## config.mk

```make
export PLATFORM = asap7
export DESIGN_NAME = serial_feeder
export DESIGN_NICKNAME = d
export VERILOG_FILES = /design/src/rtl/serial_feeder_pkg.sv /design/src/rtl/feeder_fifo.sv /design/src/rtl/serial_feeder.sv
export SDC_FILE = /design/constraint.sdc
export NUM_CORES = 1
export LEC_CHECK = 0
export BUFFER_PORTS_ARGS = -buffer_cell BUFx3_ASAP7_75t_R
export CORE_MARGIN = 3
export CORE_UTILIZATION = 61
export CORNER = WC
export CTS_CLUSTER_SIZE = 30
export DETAILED_ROUTE_END_ITERATION = 6
export PLACE_DENSITY = 0.93
export SETUP_SLACK_MARGIN = 15.0
export SLEW_MARGIN = 10
export SYNTH_ARGS = -nofsm -noshare
export SYNTH_HDL_FRONTEND = slang
export SYNTH_SLANG_ARGS = --single-unit
export TNS_END_PERCENT = 50
```

## constraint.sdc

```tcl
# times in ps, capacitances in fF
create_clock -name clock -period 581 [get_ports clock]
set_input_delay 174.3 -clock clock [delete_from_list [all_inputs] [get_ports clock]]
set_output_delay 174.3 -clock clock [all_outputs]
set_load 1 [all_outputs]
```

## src/rtl/serial_feeder_pkg.sv

```systemverilog
// Shared types and widths for the serial feeder: FSM state encoding and
// the word/bit-index widths that match the downstream 8-bit shift register.
package serial_feeder_pkg;

  localparam int WORD_W    = 8;
  localparam int BIT_IDX_W = 3;

  typedef enum logic [1:0] {
    SYNC,
    SHIFT,
    INVERT
  } state_e;

endpackage

```

## src/rtl/feeder_fifo.sv

```systemverilog
// Single-clock FIFO buffering parallel bytes ahead of the serialiser.
// Push while full is accepted only if a pop frees an entry in the same cycle.
module feeder_fifo
  import serial_feeder_pkg::*;
#(
  parameter int DEPTH = 4
) (
  input  logic                      clock,
  input  logic                      reset_n,
  input  logic                      push,
  input  logic [WORD_W-1:0]         wdata,
  input  logic                      pop,
  output logic [WORD_W-1:0]         rdata,
  output logic                      full,
  output logic                      empty,
  output logic [$clog2(DEPTH):0]    level
);

  localparam int PTR_W   = $clog2(DEPTH);
  localparam int LEVEL_W = PTR_W + 1;

  logic [WORD_W-1:0]  mem_q [DEPTH];
  logic [PTR_W-1:0]   wr_ptr_q, wr_ptr_d;
  logic [PTR_W-1:0]   rd_ptr_q, rd_ptr_d;
  logic [LEVEL_W-1:0] level_q, level_d;
  logic               do_push, do_pop;

  assign full    = (level_q == LEVEL_W'(DEPTH));
  assign empty   = (level_q == '0);
  assign level   = level_q;
  assign rdata   = mem_q[rd_ptr_q];
  assign do_push = push && (!full || pop);
  assign do_pop  = pop && !empty;

  always_comb begin
    wr_ptr_d = wr_ptr_q;
    rd_ptr_d = rd_ptr_q;
    level_d  = level_q;
    if (do_push) wr_ptr_d = wr_ptr_q + PTR_W'(1);
    if (do_pop)  rd_ptr_d = rd_ptr_q + PTR_W'(1);
    level_d = level_q + LEVEL_W'(do_push) - LEVEL_W'(do_pop);
  end

  always_ff @(posedge clock or negedge reset_n) begin
    if (!reset_n) begin
      wr_ptr_q <= '0;
      rd_ptr_q <= '0;
      level_q  <= '0;
    end else begin
      wr_ptr_q <= wr_ptr_d;
      rd_ptr_q <= rd_ptr_d;
      level_q  <= level_d;
    end
  end

  // Storage needs no reset: a flushed FIFO never exposes stale entries.
  always_ff @(posedge clock) begin
    if (do_push) mem_q[wr_ptr_q] <= wdata;
  end

endmodule

```

## src/rtl/serial_feeder.sv

```systemverilog
// Serialises buffered bytes LSB first onto a reset-less shift register and
// drives its functional line (1 = shift, 0 = invert + realign).
// Optional tx_count output enabled by defining SERIAL_FEEDER_BYTE_CNT_EN.
module serial_feeder
  import serial_feeder_pkg::*;
#(
  parameter int DEPTH = 4,
  parameter int WIDTH = WORD_W
) (
  input  logic                   clock,
  input  logic                   reset_n,
  input  logic [WIDTH-1:0]       in_data,
  input  logic                   in_valid,
  output logic                   in_ready,
  input  logic                   inv_req,
  output logic                   ser_bit,
  output logic                   functional,
  output logic                   word_done,
  output logic [$clog2(DEPTH):0] fifo_level
`ifdef SERIAL_FEEDER_BYTE_CNT_EN
  ,
  output logic [15:0]            tx_count
`endif
);

  localparam int                 LEVEL_W  = $clog2(DEPTH) + 1;
  localparam logic [BIT_IDX_W-1:0] LAST_IDX = BIT_IDX_W'(WIDTH - 1);

  state_e               state_q, state_d;
  logic [BIT_IDX_W-1:0] bit_idx_q, bit_idx_d;
  logic [WIDTH-1:0]     cur_q, cur_d;
  logic [WIDTH-1:0]     shadow_q, shadow_d;
  logic                 inv_pend_q, inv_pend_d;
  logic                 ser_bit_q, ser_bit_d;
  logic                 functional_q, functional_d;
  logic                 word_done_q, word_done_d;
  logic                 in_ready_q, in_ready_d;

  logic                 push, pop;
  logic [WIDTH-1:0]     fifo_rdata;
  logic                 fifo_full, fifo_empty;
  logic [LEVEL_W-1:0]   level_nxt;

  assign push = in_valid && in_ready_q && !fifo_full;

  feeder_fifo #(.DEPTH(DEPTH)) u_fifo (
    .clock   (clock),
    .reset_n (reset_n),
    .push    (push),
    .wdata   (in_data),
    .pop     (pop),
    .rdata   (fifo_rdata),
    .full    (fifo_full),
    .empty   (fifo_empty),
    .level   (fifo_level)
  );

  // Outputs are decoded from the next state so they line up with state_q.
  always_comb begin
    state_d    = state_q;
    bit_idx_d  = bit_idx_q;
    cur_d      = cur_q;
    shadow_d   = shadow_q;
    inv_pend_d = inv_pend_q | inv_req;
    pop        = 1'b0;

    case (state_q)
      SYNC: begin
        state_d   = SHIFT;
        bit_idx_d = '0;
        cur_d     = shadow_q;
      end
      SHIFT: begin
        bit_idx_d = bit_idx_q + BIT_IDX_W'(1);
        if (bit_idx_q == LAST_IDX) begin
          shadow_d = cur_q;
          if (inv_pend_q || inv_req) begin
            state_d = INVERT;
          end else if (!fifo_empty) begin
            pop   = 1'b1;
            cur_d = fifo_rdata;
          end
        end
      end
      INVERT: begin
        state_d    = SHIFT;
        bit_idx_d  = '0;
        shadow_d   = ~shadow_q;
        inv_pend_d = 1'b0;
        if (!fifo_empty) begin
          pop   = 1'b1;
          cur_d = fifo_rdata;
        end else begin
          cur_d = ~shadow_q;
        end
      end
      default: state_d = SYNC;
    endcase

    level_nxt    = fifo_level + LEVEL_W'(push) - LEVEL_W'(pop);
    in_ready_d   = (level_nxt < LEVEL_W'(DEPTH));
    functional_d = (state_d == SHIFT);
    ser_bit_d    = (state_d == SHIFT) ? cur_d[bit_idx_d] : 1'b0;
    word_done_d  = (state_d == SHIFT) && (bit_idx_d == LAST_IDX);
  end

  always_ff @(posedge clock or negedge reset_n) begin
    if (!reset_n) begin
      state_q      <= SYNC;
      bit_idx_q    <= '0;
      cur_q        <= '0;
      shadow_q     <= '0;
      inv_pend_q   <= 1'b0;
      ser_bit_q    <= 1'b0;
      functional_q <= 1'b0;
      word_done_q  <= 1'b0;
      in_ready_q   <= 1'b0;
    end else begin
      state_q      <= state_d;
      bit_idx_q    <= bit_idx_d;
      cur_q        <= cur_d;
      shadow_q     <= shadow_d;
      inv_pend_q   <= inv_pend_d;
      ser_bit_q    <= ser_bit_d;
      functional_q <= functional_d;
      word_done_q  <= word_done_d;
      in_ready_q   <= in_ready_d;
    end
  end

  assign ser_bit    = ser_bit_q;
  assign functional = functional_q;
  assign word_done  = word_done_q;
  assign in_ready   = in_ready_q;

`ifdef SERIAL_FEEDER_BYTE_CNT_EN
  logic        from_fifo_q, from_fifo_d;
  logic [15:0] tx_count_q, tx_count_d;

  // Only words that were popped count; refills and post-invert refills do not.
  always_comb begin
    from_fifo_d = from_fifo_q;
    if ((state_d == SHIFT) && (bit_idx_d == '0)) from_fifo_d = pop;
    tx_count_d = tx_count_q;
    if ((state_q == SHIFT) && (bit_idx_q == LAST_IDX) && from_fifo_q)
      tx_count_d = tx_count_q + 16'd1;
  end

  always_ff @(posedge clock or negedge reset_n) begin
    if (!reset_n) begin
      from_fifo_q <= 1'b0;
      tx_count_q  <= '0;
    end else begin
      from_fifo_q <= from_fifo_d;
      tx_count_q  <= tx_count_d;
    end
  end

  assign tx_count = tx_count_q;
`endif

endmodule

```

==> results.py, run 1 <==
metrics = {
    "route": {
        "drt_first_pass_iters": 4,
        "routedWlPerCell_um": 1.88,
        "drtIter0Drc": 108,
        "postRouteAntennaNets": 0,
        "wirelength_um": 945,
        "viasPerCell": 7.06,
        "num_vias": 3544,
        "drc": 0,
    },
    "timing": {
        "slew_violations": 0,
        "period_share_pct": 92.5,
        "max_clock_freq_ghz": 1.86,
        "final-hold-violation-count": 0,
        "fin_skew_ps": 11.3,
        "finalSetupViolCount": 0,
        "fin_tns_setup_ps": 0,
        "rsz0062_at_grt": "no",
        "tightest_slew_ps": 152,
        "relSlewSlack_pct": 52.5,
        "min_period_ps": 537,
    },
    "layout": {
        "fin_nets": 443,
        "syn2layout_area_growth_pct": 10.5,
        "layout-drive-gt1-share_pct": 28.7,
        "n_fill_cell": 387,
        "utilization_pct": 70.5,
        "antenna_cells": 0,
        "final_area_um2": 57.6,
    },
    "grt": {
        "grt_start_max_net_pins": 34,
        "grt_remaining_overflow": 0,
        "grt_usage_pct": 5.04,
        "grt_pass1_vias": 3264,
        "grt_pass1_wl_mm": 1.53,
    },
    "yosys": {
        "synth_cells": 384,
        "avgSynthCellArea_um2": 0.136,
        "yosysWarnings": 1,
        "netlist_area_um2": 52.2,
        "ys_seq_elements": 64,
        "ys_seq_area_share_pct": 41.2,
        "ys_types": 40,
    },
    "critical_path": {
        "r2r_end": "ser_bit",
        "crit_type": "reg2reg",
        "reg2reg_slack_ps": 44,
        "worstPathRequired_ps": 674,
        "startpoint_type": "flip-flop",
        "cp.arrival_ps": 631,
        "cp-end-kind": "flip-flop",
        "rr_startpoint": "u_fifo.level[1]",
        "r2r_cells": 6,
        "critPathMaxFanout": 8,
    },
    "clock_tree": {
        "cts-root-buf": "BUFx2",
        "cts_buffers": 9,
        "htree_num_levels": 3,
        "cts_resized": 0,
        "clock_sinks": 64,
        "clockBufferDepth": 2,
        "clk_pin_slew_ps": 58,
        "clock_latency_ps": 101,
        "cts_setup_buffers": 0,
        "cts_tree": "built",
        "holdBufCountCts": 0,
    },
    "die": {
        "start_util_pct": 63.8,
        "row_count": 33,
        "fp.dieH_um": 15.2,
        "die_w_um": 15.2,
        "die-area_um2": 232,
        "core_um2": 81.8,
        "io_pins": 19,
    },
    "placement": {
        "portBuffers": 18,
        "gp_congestion": 0.611,
        "hpwl_um": 699,
        "place_area_um2": 55.6,
    },
    "job": {
        "max-cap-violations": 0,
    },
    "worst_hold_path": {
        "min_path_type": "in2async",
    },
    "pwr": {
        "power_uw": 660,
        "p_per_area_nw_per_um2": 11500,
        "p_leak_uw": 0.576,
        "ir_drop_mv": 2.65,
    },
    "status": {
        "status": "finished clean",
    },
}
power by group:
group          switching [uW]  leakage [uW]  internal, uW
sequential               46.1         0.176           191
clock                    42.2        0.0316          36.1
combinational             162         0.368           183
placed cells by master, fill, tap and decap left out, types with 2 or more instances in the layout:
cell type	count
AND2x2	8
AND3x1	14
AND4x2	2
AO21x1	51
AO221x1	2
AO221x2	3
AO31x2	2
AO32x1	2
AOI21x1	6
AOI221x1	2
AOI22x1	4
BUFx2	20
BUFx3	20
DFFASRHQNx1	32
DFFHQNx1	32
INVx1	42
INVx6	2
NAND2x1	21
NOR2x1	45
OA211x2	20
OA21x2	15
OA31x2	8
OAI21x1	3
OR2x2	5
OR3x1	15
OR4x1	5
TIEHIx1	32
XNOR2x2	9
flip-flops by register name, summed over array words and instances (netlist names):
signal and cells:
bit_idx_q 3, cur_q 8, in_ready 1, inv_pend_q 1, ser_bit 1, shadow_q 8, state_q 2, u_fifo.level 3
u_fifo.mem_q 32, u_fifo.rd_ptr_q 2, u_fifo.wr_ptr_q 2, word_done 1
layer usage:
layer / track usage, % / vias to the layer above / routed length (um)
M6: 0 / 0 / 0
M3: 10.0 / 241 / 477
M2: 10.7 / 1918 / 320
M4: 1.82 / 22 / 116
M5: 1.92 / 0 / 30
M7: 0 / - / 0
M1: - / 1363 / -
area by class of cell:
cell class	instances	area, um^2	share of cell area, %
tap	66	1.92	3.34
tie	32	1.40	2.43
clock inverter	5	0.729	1.26
inverter	44	1.98	3.44
multi-input combinational	249	26.3	45.6
clock buffer	11	1.30	2.25
timing repair buffer	31	2.55	4.43
sequential	64	21.5	37.2
worst max-delay path by stage:
stage	startpoint	endpoint	slack [ps]	depth (start not counted)
6_report	u_fifo.level[1]	ser_bit	44	6
5_1_grt	u_fifo.level[1]	ser_bit	37	7
4_1_cts	state_q[0]	functional	50	3
3_5_place_dp	inv_req	ser_bit	40	9
3_3_place_gp	inv_req	ser_bit	43	8
2_1_floorplan	inv_req	ser_bit	45	8
critical path: stages (launching register included):
cell and delay, ps:
DFFASRHQNx1 137, AND3x1 62, OR4x1 81, NAND2x1 72, AOI221x1 57, OR4x1 64
OA211x2 57
synth_stat cells (all sizes together):
library cell,count,area (um^2)
AO21,51,4.46
NOR2,45,3.94
INV,44,1.98
DFFASRHQN,32,12.1
DFFHQN,32,9.33
BUF,26,2.38
NAND2,21,1.84
OA211,20,2.33
OA21,15,1.53
OR3,15,1.31
AND3,14,1.22
AND2,10,1.02
XNOR2,9,1.44
OA31,8,1.75
AOI21,6,0.700
OR2,6,0.554
AO221,5,0.773
OR4,5,0.510
AOI22,4,0.583
OAI21,3,0.350
AND4,2,0.233
AO31,2,0.467
AO32,2,0.233
AOI221,2,0.408
NAND3,1,0.160
NOR3,1,0.160
OAI22,1,0.146
TIEHI,1,0.0437
XOR2,1,0.160
per-stage QoR:
stage / hold WS (ps) / setup slack (ps) / instances
global route: 79.9 / 37.1 / 502
floorplan: 89.5 / 45.0 / 415
detailed placement: 97.2 / 40.2 / 486
CTS: 82.7 / 50.5 / 502
finish: 82.2 / 43.7 / 502
global placement: 99.2 / 43.4 / 486
cells by family (layout without fill, tap and decap cells):
group,Yosys count,count (layout),share of synthesized area [%]
buffers and inverters,70,91,8.36
xor gates and xnor gates,10,10,3.08
and+or+nand+nor,120,120,21.0
DFF,64,64,41.2
AOI/OAI and AO/OA,119,119,26.3
other,1,32,0.0839
Power figures use the tool's default switching activity.
==> inputs of run 2 (changes only) <==
- PLACE_DENSITY: 0.93 -> not set
- PLACE_DENSITY_LB_ADDON: not set -> 0.2
- TNS_END_PERCENT: 50 -> 20
==> run 2 against run 1 <==
Compared with the run above: total power is 1.6% higher; largest power group unchanged; largest cell class unchanged; via count down 2.0%; clock power rose by 13%; clock skew about the same; final cell count grew 0.40%; clock-buffer cell count increased by 3; die area did not move; global-route usage increased by 0.11 points.
==> results.py, run 2 (synthesis results as in run 1) <==
metrics = {
    "clock_tree": {
        "clockBufferDepth": 2,
        "cts_setup_buffers": 0,
        "cts_tree": "built",
        "cts-root-buf": "BUFx2",
        "clock_latency_ps": 98,
        "clk_pin_slew_ps": 57,
        "htree_num_levels": 3,
        "clock_sinks": 64,
        "cts_buffers": 9,
        "cts_resized": 0,
        "holdBufCountCts": 0,
    },
    "layout": {
        "largest_register_ffs": 32,
        "n_fill_cell": 452,
        "top_register": "u_fifo.mem_q",
        "antenna_cells": 0,
        "layout_commonest_cell": "AO21x1",
        "fin_nets": 445,
        "final_cells": 504,
        "layout_common_cells": "AO21x1, NOR2x1, INVx1",
        "layout-drive-gt1-share_pct": 29.0,
        "syn2layout_area_growth_pct": 10.9,
        "utilization_pct": 70.7,
        "top_regs": "u_fifo.mem_q x32, cur_q x8, shadow_q x8",
    },
    "critical_path": {
        "crit_chain": "INVx2 -> AND4x2 -> BUFx2 -> AO21x1 -> AO32x1 -> AO21x1 -> AO221x2 -> OA211x2",
        "r2r_end": "ser_bit",
        "worst_path_max_delay_cell": "DFFASRHQNx1",
        "cp.arrival_ps": 617,
        "critPathMaxFanout": 8,
        "startpoint_type": "flip-flop",
        "path_buf_inv": 2,
        "crit_type": "reg2reg",
        "worst_path_most_repeated_cell": "AO21x1",
        "cp.depth": 8,
        "crit_path_end": "ser_bit",
        "cp_top_family": "compound AO/OA/AOI/OAI gates",
        "worstPathRequired_ps": 647,
        "r2r_cells": 8,
        "reg2reg_slack_ps": 31,
        "cp-end-kind": "flip-flop",
        "rr_startpoint": "state_q[0]",
        "max_stage_delay_ps": 151,
        "startpoint": "state_q[0]",
    },
    "pwr": {
        "p_leak_uw": 0.586,
        "ir_drop_mv": 3.24,
        "power_uw": 671,
        "p_per_area_nw_per_um2": 11600,
    },
    "placement": {
        "gp_congestion": 0.570,
        "dp.cells": 488,
        "hpwl_um": 704,
        "portBuffers": 18,
        "place_ws_ps": 37.2,
    },
    "timing": {
        "min_period_ps": 550,
        "final-hold-violation-count": 0,
        "fin_tns_setup_ps": 0,
        "slew_violations": 0,
        "finalSetupViolCount": 0,
        "fin_ws_ps": 30.5,
        "max_clock_freq_ghz": 1.82,
        "period_share_pct": 94.7,
        "fin_skew_ps": 11.3,
        "rsz0062_at_grt": "no",
        "tightest_slew_ps": 146,
        "relSlewSlack_pct": 54.5,
    },
    "die": {
        "die-area_um2": 232,
        "die_w_um": 15.2,
        "row_count": 33,
        "start_util_pct": 63.8,
        "core_um2": 81.8,
        "io_pins": 19,
        "fp.dieH_um": 15.2,
    },
    "route": {
        "viasPerCell": 6.89,
        "drt_first_pass_iters": 2,
        "drc": 0,
        "wirelength_um": 955,
        "postRouteAntennaNets": 0,
        "num_vias": 3473,
        "routedWlPerCell_um": 1.89,
        "drtIter0Drc": 86,
    },
    "status": {
        "status": "finished clean",
    },
    "job": {
        "max-cap-violations": 0,
    },
    "grt": {
        "grt_remaining_overflow": 0,
        "grt_pass1_vias": 3254,
        "grt_usage_pct": 5.15,
        "grt_start_max_net_pins": 34,
        "grt_pass1_wl_mm": 1.56,
    },
    "worst_hold_path": {
        "min_path_type": "in2async",
    },
}
## run 2: cell types whose count changed in the layout (fill, tap and decap cells not counted)
| cell | previous run | this run |
|---|---|---|
| CKINVDCx5p33 | 1 | 0 |
| INVx5 | 1 | 0 |
| BUFx3 | 20 | 19 |
| INVx6 | 2 | 0 |
| INVx3 | 1 | 2 |
| BUFx2 | 20 | 23 |
| BUFx24 | 1 | 2 |
| BUFx4f | 0 | 2 |
## run 2: area by class of cell
cell class | count | area, um^2 | share of cell area, %
timing repair buffer | 33 | 2.68 | 4.64
sequential | 64 | 21.5 | 37.1
multi-input combinational | 249 | 26.3 | 45.4
tie | 32 | 1.40 | 2.42
clock buffer | 14 | 1.97 | 3.40
inverter | 44 | 1.98 | 3.43
tap | 66 | 1.92 | 3.33
clock inverter | 2 | 0.146 | 0.252
## run 2: worst min-delay path by stage
stage                         from         end  slack, ps  cells past startpoint
after floorplan           cur_q[7]    cur_q[7]         90                      1
after global placement    cur_q[4]    cur_q[4]         97                      1
after detailed placement  cur_q[4]    cur_q[4]         98                      1
after CTS                  reset_n  inv_pend_q         87                      1
after global routing       reset_n    cur_q[3]         81                      1
final                      reset_n  inv_pend_q         84                      1
## run 2: per-stage QoR
stage,hold WS (ps),area (um^2)
floorplan,89.5,53.5
global placement,97.3,55.7
detailed placement,98.3,55.7
CTS,86.9,57.9
global route,80.7,57.9
finish,84.3,57.9
## run 2: report_power, final
group | switching, uW | internal, uW | leakage [uW] | total (uW)
registers | 47.0 | 191 | 0.176 | 238
clock network | 37.9 | 50.7 | 0.0384 | 88.6
logic | 160 | 184 | 0.371 | 344
## run 2: routing by layer
layer	GRT usage, %	up-vias	wire length [um]
M4	1.89	25	92
M3	10.8	167	496
M5	1.52	0	28
M1	-	1367	-
M7	0	-	0
M6	0	0	0
M2	10.6	1914	337
==> inputs of run 3 (changes only) <==
- ABC_AREA: not set -> 1
==> run 3 against run 2 <==
Compared with the run above: synthesized cell count down 1.0%; die area is 0.79% lower; core utilization shrank 0.91 points; clock-buffer cell count down 1; critical path depth down 3; via count down 5.6%; sequential share of layout area is 0.70 points higher; first-iteration DRC count shrank 50%; highest routed layer unchanged; worst hold slack improved by 3.1 ps; largest cell class unchanged; clock power down 12%; critical endpoint is now shadow_q[0]; critical path type unchanged.
==> results.py, run 3 <==
metrics = {
    "status": {
        "status": "finished clean",
    },
    "route": {
        "drtIter0Drc": 43,
        "m2_length_um": 316,
        "route.m3.wl_um": 456,
        "num_vias": 3279,
        "viasPerCell": 6.57,
        "wirelength_um": 872,
        "postRouteAntennaNets": 0,
        "drt_first_pass_iters": 4,
        "wl_m4_um": 74,
        "drc": 0,
        "routedWlPerCell_um": 1.75,
    },
    "critical_path": {
        "critPathMaxFanout": 17,
        "crit_type": "reg2reg",
        "cp-end-kind": "flip-flop",
        "crit_chain": "INVx8 -> NAND2x2 -> BUFx2 -> AO21x1 -> OA21x2",
        "worst_path_max_delay_cell": "DFFASRHQNx1",
        "startpoint_type": "flip-flop",
        "worstPathRequired_ps": 646,
        "cp_top_family": "compound AO/OA/AOI/OAI gates",
        "path_buf_inv": 2,
        "cp.arrival_ps": 588,
        "max_stage_delay_ps": 142,
    },
    "clock_tree": {
        "cts_resized": 0,
        "cts-root-buf": "BUFx2",
        "cts_buffers": 9,
        "clk_pin_slew_ps": 53,
        "holdBufCountCts": 0,
        "clock_latency_ps": 96,
        "cts_setup_buffers": 0,
        "clockBufferDepth": 2,
        "htree_num_levels": 3,
        "cts_tree": "built",
        "clock_sinks": 64,
    },
    "yosys": {
        "ys_top_cells_by_area": "DFFASRHQNx1, DFFHQNx1, NAND2x1",
        "postSynth.asyncResetShare_pct": 50.0,
        "synth_top_area_cell": "DFFASRHQNx1",
        "netlist.area_leader.share_pct": 23.6,
        "ys_seq_area_share_pct": 41.7,
        "yosysWarnings": 1,
        "ys_seq_elements": 64,
        "synth_most_common_cell": "NAND2x1",
        "netlist_area_um2": 51.5,
        "synth_ff_type": "DFFHQNx1",
        "synthTopCellsByCount": "NAND2x1, AO21x1, NOR2x1",
        "avgSynthCellArea_um2": 0.135,
        "ys_types": 31,
        "synth_cells": 380,
    },
    "die": {
        "die-area_um2": 231,
        "core_um2": 81.3,
        "fp.dieH_um": 15.2,
        "io_pins": 19,
        "row_count": 33,
        "start_util_pct": 63.3,
        "die_w_um": 15.2,
    },
    "layout": {
        "layout_common_cells": "NAND2x1, AO21x1, NOR2x1",
        "layout-drive-gt1-share_pct": 28.9,
        "layout_commonest_cell": "NAND2x1",
        "largest_register_ffs": 32,
        "n_fill_cell": 450,
        "fin_nets": 440,
        "syn2layout_area_growth_pct": 10.3,
        "top_regs": "u_fifo.mem_q x32, cur_q x8, shadow_q x8",
        "top_register": "u_fifo.mem_q",
        "antenna_cells": 0,
    },
    "grt": {
        "grt_pass1_vias": 3065,
        "m3_usage_pct": 9.94,
        "gr-usage-m2_pct": 9.57,
        "grt_start_max_net_pins": 33,
        "top_usage_layer": "M3",
        "grt_pass1_wl_mm": 1.44,
        "grt_remaining_overflow": 0,
        "m4_usage_pct": 2.00,
        "grt_usage_pct": 4.73,
    },
    "placement": {
        "gp_congestion": 0.584,
        "portBuffers": 18,
        "hpwl_um": 651,
    },
    "timing": {
        "relSlewSlack_pct": 30.9,
        "finalSetupViolCount": 0,
        "slew_violations": 0,
        "final-hold-violation-count": 0,
        "max_clock_freq_ghz": 1.91,
        "min_period_ps": 523,
        "fin_tns_setup_ps": 0,
        "rsz0062_at_grt": "no",
        "hold_ws_ps": 87.4,
        "fin_skew_ps": 10.8,
        "tightest_slew_ps": 221,
        "period_share_pct": 90.1,
    },
    "job": {
        "max-cap-violations": 0,
    },
    "pwr": {
        "ir_drop_mv": 2.55,
        "p_leak_uw": 0.612,
        "p_per_area_nw_per_um2": 9920,
    },
    "worst_hold_path": {
        "min_path_type": "in2async",
    },
}
-- run 3: cell types whose count changed in the layout (fill, tap and decap cells not counted), sizes merged, moves of 9 or more --
cell and change:
NAND2 +33, OA211 -19, OA21 +18, INV -17, AND2 +16, AND3 -10
AOI21 +10, OAI21 +9, XNOR2 -9
-- run 3: through the flow --
step,cells,area [um^2],util (%),setup WS [ps],total power [uW]
6_report,499,56.8,69.8,57.8,563
5_1_grt,499,56.8,69.8,44.5,585
4_1_cts,499,56.8,69.8,58.8,564
3_5_place_dp,483,55.0,67.6,54.6,488
3_3_place_gp,483,55.0,67.6,57.2,485
2_1_floorplan,411,52.8,-,99.3,458
-- run 3: layer usage --
metal	share of wire (%)	up-vias
M6	0	0
M4	8.5	23
M2	36	1819
M7	0	-
M3	52	134
M5	2.8	0
M1	-	1303
-- run 3: logic make-up (layout without fill, tap and decap cells) --
group,Yosys count,in the layout,synth area share (%)
AOI/OAI and AO/OA,114,114,22.8
and+or+nand+nor,147,147,26.5
buffers and inverters,46,68,6.43
other,1,32,0.0850
DFF,64,64,41.7
xor gates and xnor gates,8,8,2.49
-- run 3: cell type report --
cell class	instances	area, um^2	share of cell area, %
clock inverters	3	0.248	0.437
inverters	26	1.34	2.36
repair buffers	26	2.16	3.80
well taps	66	1.92	3.39
flip-flops and latches	64	21.5	37.8
tie cells	32	1.40	2.47
multi-input cells	269	26.7	47.0
clock buffers	13	1.57	2.77
-- run 3: final timing paths --
path | from | to | slack, ps | cells after the start
worst max-delay path | state_q[1] | shadow_q[0] | 58 | 5
worst min-delay path | reset_n | word_done | 87 | 1
worst max register to register | state_q[1] | shadow_q[0] | 58 | 5
worst min register to register | u_fifo.mem_q[0][5] | u_fifo.mem_q[0][5] | 96 | 2
max in group asynchronous | reset_n | cur_q[5] | 443 | 1
min in group clock | u_fifo.mem_q[0][5] | u_fifo.mem_q[0][5] | 96 | 2
-- run 3: power breakdown --
part | internal [uW] | switching, uW
Combinational | 137 | 141
Clock | 40.3 | 37.6
Sequential | 169 | 36.8
-- run 3: worst register-to-register path, stage by stage (launching register included) --
cell and delay, ps:
DFFASRHQNx1 142, INVx8 32, NAND2x2 35, BUFx2 83
AO21x1 129, OA21x2 75
